--- config.mk ---
export PLATFORM = ihp-sg13g2
export DESIGN_NAME = wave_monitor
export DESIGN_NICKNAME = d
export VERILOG_FILES = /design/src/rtl/wave_pkg.sv /design/src/rtl/sync_edge_det.sv /design/src/rtl/wave_monitor.sv
export SDC_FILE = /design/constraint.sdc
export NUM_CORES = 1
export LEC_CHECK = 0
export BUFFER_PORTS_ARGS = -buffer_cell sg13g2_buf_2
export CAP_MARGIN = 20
export CORE_MARGIN = 20
export CORE_UTILIZATION = 45
export CTS_BUF_LIST = sg13g2_buf_16
export DETAILED_ROUTE_END_ITERATION = 6
export PLACE_DENSITY = 0.68
export SYNTH_ARGS = -nofsm -noshare
export SYNTH_HDL_FRONTEND = slang
export SYNTH_SLANG_ARGS = --single-unit
export TNS_END_PERCENT = 100
--- constraint.sdc ---
create_clock -name clk -period 1.5 [get_ports clk]
set_input_delay 0.45 -clock clk [delete_from_list [all_inputs] [get_ports clk]]
set_output_delay 0.45 -clock clk [all_outputs]
set_load 0.01 [all_outputs]
--- src/rtl/wave_pkg.sv ---
// wave_pkg: shared state encoding and default parameters for waveform monitors
package wave_pkg;
    typedef enum logic {WAIT_RISE, MEASURE} state_t;
    localparam int CW_DEF          = 16;
    localparam int EXP_PERIOD_DEF  = 20;
    localparam int TOL_DEF         = 1;
    localparam int STUCK_LIMIT_DEF = 1000;
endpackage

--- src/rtl/sync_edge_det.sv ---
// sync_edge_det: 2-flop synchroniser plus history flop giving level, rise and fall
module sync_edge_det (
    input  logic clk,
    input  logic rst_n,
    input  logic sig_in,
    output logic s,
    output logic rise,
    output logic fall
);
    logic s1, s_d;
    always_ff @(posedge clk) begin
        if (!rst_n) begin
            {s1, s, s_d} <= '0;
        end else begin
            s1  <= sig_in;
            s   <= s1;
            s_d <= s;
        end
    end
    assign rise = s & ~s_d;
    assign fall = ~s & s_d;
endmodule

--- src/rtl/wave_monitor.sv ---
// wave_monitor: measures period/high time of an async waveform and flags
// out-of-tolerance, stuck and counter-overflow conditions
module wave_monitor import wave_pkg::*; #(
    parameter int CW          = CW_DEF,
    parameter int EXP_PERIOD  = EXP_PERIOD_DEF,
    parameter int TOL         = TOL_DEF,
    parameter int STUCK_LIMIT = STUCK_LIMIT_DEF
) (
    input  logic          clk,
    input  logic          rst_n,
    input  logic          sig_in,
    input  logic          enable,
    output logic [CW-1:0] period,
    output logic [CW-1:0] high_time,
    output logic          meas_valid,
    output logic          mismatch,
    output logic          stuck,
    output logic          overflow
);
    localparam int IW = $clog2(STUCK_LIMIT + 1);
    localparam logic [CW-1:0] MAX = '1;

    state_t          state;
    logic [CW-1:0]   per_cnt, hi_cnt;
    logic            hi_done;
    logic [IW-1:0]   idle_cnt;
    logic            rise, fall;
    logic signed [CW:0] diff, mag;
    logic            off_tol;

    sync_edge_det u_sync (
        .clk   (clk),
        .rst_n (rst_n),
        .sig_in(sig_in),
        .s     (),
        .rise  (rise),
        .fall  (fall)
    );

    // one extra bit keeps the deviation signed without wrapping
    assign diff    = $signed({1'b0, per_cnt}) - $signed((CW+1)'(EXP_PERIOD));
    assign mag     = diff < 0 ? -diff : diff;
    assign off_tol = mag > $signed((CW+1)'(TOL));
    assign stuck   = idle_cnt >= IW'(STUCK_LIMIT);

    always_ff @(posedge clk) begin
        if (!rst_n) begin
            state      <= WAIT_RISE;
            per_cnt    <= '0;
            hi_cnt     <= '0;
            hi_done    <= 1'b0;
            idle_cnt   <= '0;
            period     <= '0;
            high_time  <= '0;
            meas_valid <= 1'b0;
            mismatch   <= 1'b0;
            overflow   <= 1'b0;
        end else begin
            meas_valid <= 1'b0;
            overflow   <= 1'b0;
            if (!enable) begin
                state    <= WAIT_RISE;
                per_cnt  <= '0;
                hi_cnt   <= '0;
                hi_done  <= 1'b0;
                idle_cnt <= '0;
            end else begin
                idle_cnt <= (rise || fall) ? '0 : (stuck ? idle_cnt : idle_cnt + 1'b1);
                case (state)
                    WAIT_RISE: begin
                        if (rise) begin
                            state   <= MEASURE;
                            per_cnt <= CW'(1);
                            hi_cnt  <= CW'(1);
                            hi_done <= 1'b0;
                        end
                    end
                    MEASURE: begin
                        // saturation wins over a coincident rise
                        if (per_cnt == MAX) begin
                            overflow <= 1'b1;
                            state    <= WAIT_RISE;
                            per_cnt  <= '0;
                            hi_cnt   <= '0;
                        end else if (rise) begin
                            period     <= per_cnt;
                            high_time  <= hi_cnt;
                            meas_valid <= 1'b1;
                            mismatch   <= mismatch | off_tol;
                            per_cnt    <= CW'(1);
                            hi_cnt     <= CW'(1);
                            hi_done    <= 1'b0;
                        end else begin
                            per_cnt <= per_cnt + 1'b1;
                            hi_done <= hi_done | fall;
                            if (!hi_done && !fall) hi_cnt <= hi_cnt + 1'b1;
                        end
                    end
                    default: state <= WAIT_RISE;
                endcase
            end
        end
    end
endmodule

==> results of run 1 <==
-- flip-flops by register name, indices dropped and copies added (netlist names) --
signal and count:
hi_cnt 16, high_time 16, per_cnt 16, period 16, idle_cnt 10, hi_done 1, meas_valid 1, mismatch 1
overflow 1, state 1, u_sync.s 1, u_sync.s1 1, u_sync.s_d 1
-- kinds of logic (layout without fill, tap and decap cells) --
family / Yosys count / after routing
simple gates: 165 / 165
buf+inv: 28 / 132
compound gates: 33 / 33
xor+xnor: 26 / 26
flops: 82 / 82
mux: 38 / 38
other cells: 1 / 82
-- path summary, 6_finish.rpt --
path                            slack [ns]         to  cells past startpoint         from
worst max-delay path                  0.11  hi_cnt[2]                      9  per_cnt[14]
worst min-delay path                  0.26   u_sync.s                      1    u_sync.s1
worst max register to register        0.11  hi_cnt[2]                      9  per_cnt[14]
worst min register to register        0.26   u_sync.s                      1    u_sync.s1
-- what timing repair did --
action / in CTS / in global routing
hold endpoints to repair: 0 / 0
setup endpoints to repair: 7 / 6
pin swaps: 1 / 3
gates resized for setup: 0 / 2
setup buffers: 1 / 3
hold buffers: 0 / 0
-- layout by cell type (no fill, tap or decap) --
cell type         n
sg13g2_tiehi     82
sg13g2_buf_8      1
sg13g2_or4_1      2
sg13g2_xnor2_1   13
sg13g2_inv_1     26
sg13g2_nor3_1     7
sg13g2_or2_1      5
sg13g2_a21o_1     2
sg13g2_a21oi_1   17
sg13g2_dfrbpq_2   1
sg13g2_nand3_1    8
sg13g2_and2_1    43
sg13g2_dfrbpq_1  81
sg13g2_and4_1     2
sg13g2_or3_1      6
sg13g2_nor2b_1    4
sg13g2_nand2b_1   6
sg13g2_nor4_1     7
sg13g2_and3_1     3
sg13g2_buf_16    17
sg13g2_nor4_2     1
sg13g2_buf_4      4
sg13g2_nand2_1   21
sg13g2_a21oi_2    1
sg13g2_mux2_1    38
sg13g2_nand3b_1   1
sg13g2_buf_2     46
sg13g2_xor2_1    13
sg13g2_nor2_1    40
sg13g2_buf_1     38
sg13g2_nand4_1    9
sg13g2_o21ai_1   13
-- layer usage --
| layer | up-vias | wire length (um) |
|---|---|---|
| Metal5 | - | 0 |
| Metal4 | 0 | 163 |
| Metal3 | 30 | 4880 |
| Metal2 | 1181 | 5996 |
| Metal1 | 1597 | - |
-- cell type report --
cell class,count,area [um2]
multi-input cells,262,2865
fillers,783,5988
flip-flops and latches,82,4019
clock inverters,14,76.20
tie cells,82,595.1
repair buffers,89,774.7
inverters,12,65.32
clock buffers,17,771.1
-- report_power, final --
part           switching [mW]  internal, mW  total [mW]
Sequential            0.00419          2.97        2.98
Clock                   0.709          1.66        2.37
Combinational          0.0642        0.0217      0.0860
Total                   0.777          4.65        5.43
-- per-stage QoR --
stage               total power, mW  hold slack, ns  instance area [um2]
finish                        5.433          0.2587                 9166
global route                  5.579          0.2595                 9166
CTS                           5.473          0.2631                 9137
detailed placement            3.082          0.2534                 8281
global placement              3.082          0.2508                 8281
floorplan                     3.059          0.2490                 7686
-- critical path: cells and delay by family, from the launching register on --
family,cells,cell delay (ns)
compound gates,2,0.19
flops,1,0.22
simple gates,3,0.37
buf+inv,4,0.49
==> impl_metrics.tcl, run 1 <==
set metrics [dict create \
    overflow 0 \
    instances_no_fill 558 \
    die_width_um 165.6 \
    min-delay-path-class "reg2reg" \
    clockBufferDepth 2 \
    place.detailed.instances 523 \
    synth.yosys.warnings 1 \
    grt_start_max_net_pins 17 \
    layout-drive-gt1-share_pct 12.72 \
    worstPathCellList "nand4_1 -> buf_2 -> nor4_2 -> buf_2 -> a21oi_1 -> buf_4 -> buf_2 -> or3_1 -> a21oi_1" \
    outcome "finished with violations" \
    final-hold-violation-count 0 \
    synth_ff_type "sg13g2_dfrbpq_1" \
    flops_latches_synth 82 \
    die_height_um 165.6 \
    post_synth_xor_area_fraction_pct 5.317 \
    compound_cell_area_share_of_the_yosys_netlist_pct 4.397 \
    worstSetupEndpointType "register" \
    grt_use_metal2_pct 14.48 \
    fin_tns_setup_ns 0 \
    finalWeightedCongestion 0.4925 \
    synth.distinct_cells 29 \
    number_of_violations_reported_at_the_end_of_detailed_routing_iteration_0 133 \
    worst_setup_path_start_kind "register" \
    worstSkewPairLatency_ns 0.22 \
    max_cap_check_violation_count 0 \
    yosys.cell_count.top_type "sg13g2_dfrbpq_1" \
    io_pins 40 \
    cts_max_level 4 \
    synthSimpleGateAreaFrac_pct 20.94 \
    synth.top_cells.by_count "sg13g2_dfrbpq_1, sg13g2_and2_1, sg13g2_nor2_1, sg13g2_mux2_1, sg13g2_nand2_1" \
    grt_busiest_layer "Metal2" \
    start_util_pct 46.84 \
    leakage_nw 424.3 \
    vias_per_cell 5.032 \
    finish.utilization_pct 60.49 \
    cp_slowest_stage_delay_ns 0.22 \
    worst-setup-path-type "reg2reg" \
    drt-wirelength-per-cell_um 19.78 \
    post_synth_instance_area_um2 7098 \
    fmaxAchievable_mhz 720.6 \
    crit_required_ns 1.58 \
    drv_fanout 1 \
    fp_rows 32 \
    yosys-mux-area-fraction_pct 9.714 \
    fin_skew_ns 0.01737 \
    tapcell.inserted 0 \
    largest_family_of_logic_cells_by_synthesized_area "simple AND/OR/NAND/NOR gates" \
    synth.area.top_cells "sg13g2_dfrbpq_1, sg13g2_mux2_1, sg13g2_and2_1, sg13g2_nor2_1, sg13g2_xnor2_1" \
    crit_path_max_fanout 8 \
    area_growth_syn_to_layout_pct 29.14 \
    gr-usage-metal4_pct 0 \
    p_per_area_nw_per_um2 592.7 \
    violated_checks "fanout limit" \
    max-slew-margin-rel_pct 87.30 \
    drt-total-wl_mm 11.04 \
    setup_slack_ns 0.1123 \
    port_buffers 39 \
    postSynthAreaPerCell_um2 19.03 \
    global_route_wire_length_before_repair_mm 18.19 \
    synth.top_cell.area_share_pct 56.60 \
    cp_common_cell "sg13g2_buf_2" \
    worst_path_arrival_ns 1.46 \
    drtPass1Iterations 4 \
    num-nets-final 550 \
    clkSinkCount 82 \
    core_um2 15150 \
    floorplan.die_area_um2 27420 \
    worst-slew-pin-transition_ns 0.3185 \
    synth_top_cell_by_area "sg13g2_dfrbpq_1" \
    min_period_ns 1.388 \
    crit_path_top_delay_cell "sg13g2_dfrbpq_1" \
    dp_worst_setup_slack_ns -0.05520 \
    ir_worst_vdd_v 0.02391 \
    drc_errors 0 \
    post_synth_inst_count 373 \
    maxSlewViolCount 0 \
    antenna_cells 0 \
    sequential_area_share_after_synthesis_pct 56.60 \
    grt_use_total_pct 5.909 \
    final_setup_vio_count 0 \
    dp_hpwl_mm 8.461 \
    grt_antenna_before_repair 0 \
    detailroute.via_count 2808 \
    cts_tree "built" \
    clkTransAtPathRegs_ns 0.02 \
    finalCritPeriodShare_pct 92.51 \
    cts_inserted_buffers 17 \
    clockRootBuffer "sg13g2_buf_16" \
    first_global_vias 3016 \
    grt.metal3_usage_pct 9.674 \
    postRouteAntennaNets 0 \
]
No activity file was read; power rests on OpenSTA's default activity.
==> inputs of run 2 (changes only) <==
--- a/config.mk
+++ b/config.mk
@@ -14,5 +14,6 @@
 export PLACE_DENSITY = 0.68
 export SYNTH_ARGS = -nofsm -noshare
 export SYNTH_HDL_FRONTEND = slang
+export SYNTH_HIERARCHICAL = 1
 export SYNTH_SLANG_ARGS = --single-unit
 export TNS_END_PERCENT = 100
==> run 2 against run 1 <==
The run still ends with fanout limit unresolved. Setup slack gained 0.051 ns. Synthesized cell count grew 12%. Final cell count grew 6.3%. Routed wire length grew 7.6%. Combinational power shrank 7.7%. Flip-flop and latch count is the same. Global-route usage shrank 0.094 points. Via count grew 14%. Clock power is essentially flat. Core utilization shrank 0.77 points. Final area shrank 0.14%. First-iteration DRC count shrank 12%. Largest power group unchanged. Highest routed layer is now Metal5.
==> impl_metrics.tcl, run 2 <==
set metrics [dict create \
    max_cap_check_violation_count 0 \
    floorplan.die_area_um2 27970 \
    seq_area_um2 4017 \
    power.total_mw 5.434 \
    final-hold-violation-count 0 \
    violated_checks "fanout limit" \
    outcome "finished with violations" \
    crit_required_ns 1.58 \
    clkTransAtPathRegs_ns 0.02 \
    synth_top_cell_by_area "sg13g2_dfrbpq_1" \
    p_int_mw 4.651 \
    post_synth_instance_area_um2 7285 \
    timing.hold.worst_path_depth 1 \
    cts_max_level 4 \
    dp_hpwl_mm 8.931 \
    highest_count_cells_in_the_layout_ignoring_fill_and_taps "sg13g2_dfrbpq_1, sg13g2_tiehi, sg13g2_a21oi_1, sg13g2_nand2_1, sg13g2_buf_1" \
    synth_ff_type "sg13g2_dfrbpq_1" \
    num-nets-final 585 \
    start_util_pct 47.53 \
    post_cts.repair.setup_buffers 0 \
    core_um2 15330 \
    die_height_um 167.2 \
    worst_path_arrival_ns 1.41 \
    fin_skew_ns 0.02138 \
    netSwitchingPower_mw 0.7829 \
    postRouteAntennaNets 0 \
    critical_path_depth 6 \
    place.detailed.instances 562 \
    clockBufferDepth 2 \
    worst_setup_path_start_kind "register" \
    rsz0062_at_grt "no" \
    leakage_nw 430.5 \
    sequential_area_share_after_synthesis_pct 55.14 \
    power.share.switching_pct 14.41 \
    worstRegToRegCells 6 \
    overflow 0 \
    drv_fanout 1 \
    comb_power_share_pct 1.5 \
    finalWeightedCongestion 0.4852 \
    tapcell.inserted 0 \
    cts_inserted_buffers 17 \
    synth.top_cell.area_share_pct 55.14 \
    area_growth_syn_to_layout_pct 25.65 \
    port_buffers 39 \
    postSynthAreaPerCell_um2 17.47 \
    crit_path_top_delay_cell "sg13g2_and4_1" \
    flops_latches_synth 82 \
    instances_no_fill 593 \
    drc_errors 0 \
    post_synth_inst_count 417 \
    crit_family "simple AND/OR/NAND/NOR gates" \
    number_of_violations_reported_at_the_end_of_detailed_routing_iteration_0 117 \
    final_setup_vio_count 0 \
    worst-setup-path-type "reg2reg" \
    clockRootBuffer "sg13g2_buf_16" \
    power.clock.fraction_pct 43.8 \
    cts_tree "built" \
    global_route_wire_length_before_repair_mm 19.03 \
    setup_slack_ns 0.1633 \
    antenna_cells 0 \
    max-slew-margin-rel_pct 88.89 \
    die_width_um 167.2 \
    grt_antenna_before_repair 0 \
    ir_worst_vdd_v 0.01353 \
    yosys.cell_count.top_type "sg13g2_dfrbpq_1" \
    min_period_ns 1.337 \
    cts_repair_resize_count 0 \
    layout-drive-gt1-share_pct 11.30 \
    detailroute.via_count 3212 \
    first_global_vias 3192 \
    fin_tns_setup_ns 0 \
    fmaxAchievable_mhz 748.1 \
    cp_common_cell "sg13g2_and4_1" \
    p_per_area_nw_per_um2 593.7 \
    cts-hold-fix-buffers 0 \
    clkSinkCount 82 \
    worstSetupEndpointType "register" \
    drtPass1Iterations 4 \
    drt-wirelength-per-cell_um 20.04 \
    grt_start_max_net_pins 17 \
    maxSlewViolCount 0 \
    dp_worst_setup_slack_ns 0.1037 \
    worst-slew-pin-transition_ns 0.2786 \
    min-delay-path-class "reg2reg" \
    timing.critical_path.buf_inv 1 \
    cp_slowest_stage_delay_ns 0.26 \
    synth.top_cells.by_count "sg13g2_dfrbpq_1, sg13g2_a21oi_1, sg13g2_nand2_1, sg13g2_nand2b_1, sg13g2_nor2_1" \
    drt-total-wl_mm 11.88 \
    io_pins 40 \
    filler_cell_count 823 \
    fp_rows 32 \
    worstPathCellList "and4_1 -> and4_1 -> buf_1 -> nand4_1 -> a21o_1 -> a21oi_1" \
    area_of_combinational_cells_with_multiple_inputs_um2 2907 \
    synth.distinct_cells 34 \
    finalCritPeriodShare_pct 89.11 \
    grt_use_total_pct 5.815 \
    crit_path_max_fanout 6 \
    synth.yosys.warnings 4 \
    synth.area.top_cells "sg13g2_dfrbpq_1, sg13g2_a21oi_1, sg13g2_nand2_1, sg13g2_nand2b_1, sg13g2_nor2_1" \
    worstSkewPairLatency_ns 0.22 \
    share_seq_of_total_power_pct 54.8 \
    vias_per_cell 5.417 \
]
==> run 2: cell count changes after synthesis, moves of 4 or more <==
| cell | delta |
|---|---|
| sg13g2_a21oi_1 | +31 |
| sg13g2_mux2_1 | -35 |
| sg13g2_and2_1 | -31 |
| sg13g2_and4_1 | +5 |
| sg13g2_nor3_1 | -6 |
| sg13g2_nand4_1 | +7 |
| sg13g2_xnor2_1 | -5 |
| sg13g2_nand2b_1 | +28 |
| sg13g2_buf_8 | +5 |
| sg13g2_nor2_1 | -6 |
| sg13g2_or2_1 | -4 |
| sg13g2_nand3_1 | +10 |
| sg13g2_nand2_1 | +26 |
==> run 2: final cells by class <==
class | instances | share of cell area (%)
Inverter | 13 | 0.7730
Multi-Input combinational cell | 299 | 31.75
Clock inverter | 14 | 0.8325
Sequential cell | 82 | 43.89
Tie cell | 82 | 6.501
Timing Repair Buffer | 86 | 7.830
Clock buffer | 17 | 8.424
==> run 2: worst paths after layout <==
path | start | to | slack (ns)
worst min register to register | u_sync/s1 | u_sync/s | 0.26
worst min-delay path | u_sync/s1 | u_sync/s | 0.26
worst max register to register | per_cnt[13] | hi_done | 0.16
worst max-delay path | per_cnt[13] | hi_done | 0.16
==> run 2: logic make-up (layout without fill, tap and decap cells) <==
family / after synthesis / after routing / share of synthesized area [%]
compound gates: 74 / 74 / 9.712
xor+xnor: 24 / 24 / 4.782
buf+inv: 34 / 130 / 4.757
flops: 82 / 82 / 55.14
mux: 3 / 3 / 0.7472
other cells: 2 / 82 / 0.1993
simple gates: 198 / 198 / 24.66
==> run 2: power groups by stage <==
stage / combinational [mW] / sequential [mW] / clock (mW)
3_5_place_dp: 0.0763 / 3.00 / 0
5_1_grt: 0.0912 / 2.98 / 2.50
6_report: 0.0794 / 2.98 / 2.38
2_1_floorplan: 0.0583 / 3.00 / 0
4_1_cts: 0.0770 / 2.98 / 2.42
3_3_place_gp: 0.0758 / 3.00 / 0
==> run 2: routing by layer <==
metal	GRT usage (%)	routed length (um)
Metal4	0	184
Metal3	9.387	5057
Metal5	0	27
Metal2	14.45	6612
==> run 2: through the flow <==
stage          util [%]  area [um2]  hold WS [ns]
2_1_floorplan         -        7865        0.2440
3_3_place_gp      54.19        8306        0.2503
3_5_place_dp      54.19        8306        0.2535
4_1_cts           59.72        9154        0.2619
5_1_grt           59.72        9154        0.2598
6_report          59.72        9154        0.2578
==> run 2: worst register-to-register path: cells and delay by family (launching register included) <==
family / cells / stage delay (ns)
flops: 1 / 0.21
simple gates: 3 / 0.60
buf+inv: 1 / 0.15
compound gates: 2 / 0.24
==> inputs of run 3 (changes only) <==
--- a/config.mk
+++ b/config.mk
@@ -11,7 +11,7 @@
 export CORE_UTILIZATION = 45
 export CTS_BUF_LIST = sg13g2_buf_16
 export DETAILED_ROUTE_END_ITERATION = 6
-export PLACE_DENSITY = 0.68
+export PLACE_DENSITY = 0.78
 export SYNTH_ARGS = -nofsm -noshare
 export SYNTH_HDL_FRONTEND = slang
 export SYNTH_HIERARCHICAL = 1
==> run 3 against run 2 <==
The run still ends with fanout limit unresolved. Largest cell class unchanged. Core utilization shrank 0.31 points. Global-route usage rose by 0.25 points. Final area down 0.52%. Power is essentially flat. Highest routed layer is now Metal4. Sequential share of layout area grew 0.23 points. Maximum frequency fell by 4.0%. Setup slack worse by 0.055 ns. Final cell count is 1.2% lower. Non-clock buffer count decreased by 7. Register-to-register slack got worse by 0.05 ns. Sequential power is essentially flat.
==> impl_metrics.tcl, run 3 (synthesis results as in run 2) <==
set metrics [dict create \
    outcome "finished with violations" \
    violated_checks "fanout limit" \
    first_global_vias 3259 \
    die_height_um 167.2 \
    postPlaceCellArea_um2 8259 \
    cts_repair_resize_count 0 \
    core_um2 15330 \
    floorplan.die_area_um2 27970 \
    grt_use_total_pct 6.069 \
    fin_skew_ns 0.004739 \
    vias_per_cell 5.435 \
    clockBufferDepth 2 \
    final_setup_vio_count 0 \
    num-nets-final 578 \
    timing.reg2reg.setup_slack_ns 0.11 \
    post_cts.repair.setup_buffers 0 \
    finalCritPeriodShare_pct 92.78 \
    cts-hold-fix-buffers 0 \
    cts_inserted_buffers 17 \
    worst_path_arrival_ns 1.47 \
    max-slew-margin-rel_pct 87.88 \
    power.clock.fraction_pct 43.7 \
    metal3_length_mm 4.991 \
    worst-setup-path-type "reg2reg" \
    ir_worst_vdd_v 0.01368 \
    rsz0062_at_grt "no" \
    postRouteAntennaNets 0 \
    place.detailed.instances 555 \
    drtPass1Iterations 4 \
    crit_path_max_fanout 8 \
    clkTransAtPathRegs_ns 0.02 \
    worstSetupEndpointType "register" \
    crit_required_ns 1.58 \
    metal4_length_um 313 \
    drt-total-wl_mm 12.13 \
    p_int_mw 4.653 \
    wirelength_metal2_mm 6.822 \
    io_pins 40 \
    instances_no_fill 586 \
    fin_tns_setup_ns 0 \
    cts_tree "built" \
    power.share.switching_pct 14.31 \
    grt_antenna_before_repair 0 \
    dp_hpwl_mm 9.310 \
    grt_start_max_net_pins 17 \
    power.total_mw 5.431 \
    global_route_wire_length_before_repair_mm 20.00 \
    tapcell.inserted 0 \
    highest_count_cells_in_the_layout_ignoring_fill_and_taps "sg13g2_dfrbpq_1, sg13g2_tiehi, sg13g2_a21oi_1, sg13g2_nand2_1, sg13g2_buf_2" \
    finalWeightedCongestion 0.4795 \
    clockRootBuffer "sg13g2_buf_16" \
    max_cap_check_violation_count 0 \
    min-delay-path-class "reg2reg" \
    worst_setup_path_start_kind "register" \
    detailroute.via_count 3185 \
    netSwitchingPower_mw 0.7771 \
    drv_fanout 1 \
    clkSinkCount 82 \
    area_growth_syn_to_layout_pct 25.01 \
    fmaxAchievable_mhz 718.6 \
    drc_errors 0 \
    start_util_pct 47.53 \
    layout-drive-gt1-share_pct 11.77 \
    min_period_ns 1.392 \
    number_of_violations_reported_at_the_end_of_detailed_routing_iteration_0 174 \
    p_per_area_nw_per_um2 596.4 \
    fp_rows 32 \
    overflow 0 \
    stdcell_area_um2 9106 \
    antenna_cells 0 \
    worstSkewPairLatency_ns 0.21 \
    share_seq_of_total_power_pct 54.8 \
    comb_power_share_pct 1.5 \
    maxSlewViolCount 0 \
    cts_max_level 4 \
    worst-slew-pin-transition_ns 0.3039 \
    drt-wirelength-per-cell_um 20.69 \
    die_width_um 167.2 \
    port_buffers 39 \
    leakage_nw 436.5 \
    final-hold-violation-count 0 \
]
run 3: cell types whose count changed in the layout (fill, tap and decap cells not counted):
cell	before	now
sg13g2_buf_2	42	44
sg13g2_buf_1	43	34
run 3: final timing paths:
path | from | cells past startpoint | end
max | per_cnt[13] | 7 | high_time[3]
min | u_sync/s1 | 1 | u_sync/s
max reg2reg | per_cnt[13] | 7 | high_time[3]
min reg2reg | u_sync/s1 | 1 | u_sync/s
run 3: power by group through the flow:
| stage | Clock, mW | Sequential, mW | Combinational (mW) |
|---|---|---|---|
| floorplan | 0 | 3.00 | 0.0583 |
| global placement | 0 | 3.00 | 0.0757 |
| detailed placement | 0 | 3.00 | 0.0774 |
| CTS | 2.41 | 2.98 | 0.0780 |
| global route | 2.49 | 2.98 | 0.0934 |
| finish | 2.37 | 2.98 | 0.0813 |
run 3: metal layers:
| metal | vias to the layer above | part of all wire [%] | GRT usage [%] |
|---|---|---|---|
| Metal1 | 1729 | - | - |
| Metal2 | 1405 | 56 | 16.08 |
| Metal3 | 51 | 41 | 9.031 |
| Metal4 | 0 | 2.6 | 0 |
| Metal5 | - | 0 | 0 |
run 3: final cells by class:
type	count	area (um2)
sequential	82	4017
inverter	13	70.76
tie	82	595.1
clock buffer	17	771.1
clock inverter	14	76.20
timing repair buffer	79	669.5
multi-input combinational	299	2907
fill	805	6222
run 3: worst max-delay path, stage by stage, from the launching register on:
cell and delay, ns:
sg13g2_dfrbpq_1 0.22, sg13g2_and4_1 0.18, sg13g2_and4_1 0.28, sg13g2_a21oi_2 0.12, sg13g2_buf_1 0.14, sg13g2_buf_1 0.13, sg13g2_nand2b_1 0.11, sg13g2_a21oi_1 0.09
run 3: stage by stage:
stage               util (%)  hold WS, ns  setup WS (ns)
floorplan                  -       0.2440         0.2727
global placement       53.88       0.2511         0.1607
detailed placement     53.88       0.2603        0.09924
CTS                    59.41       0.2694         0.1130
global route           59.41       0.2777        0.04042
finish                 59.41       0.2674         0.1084
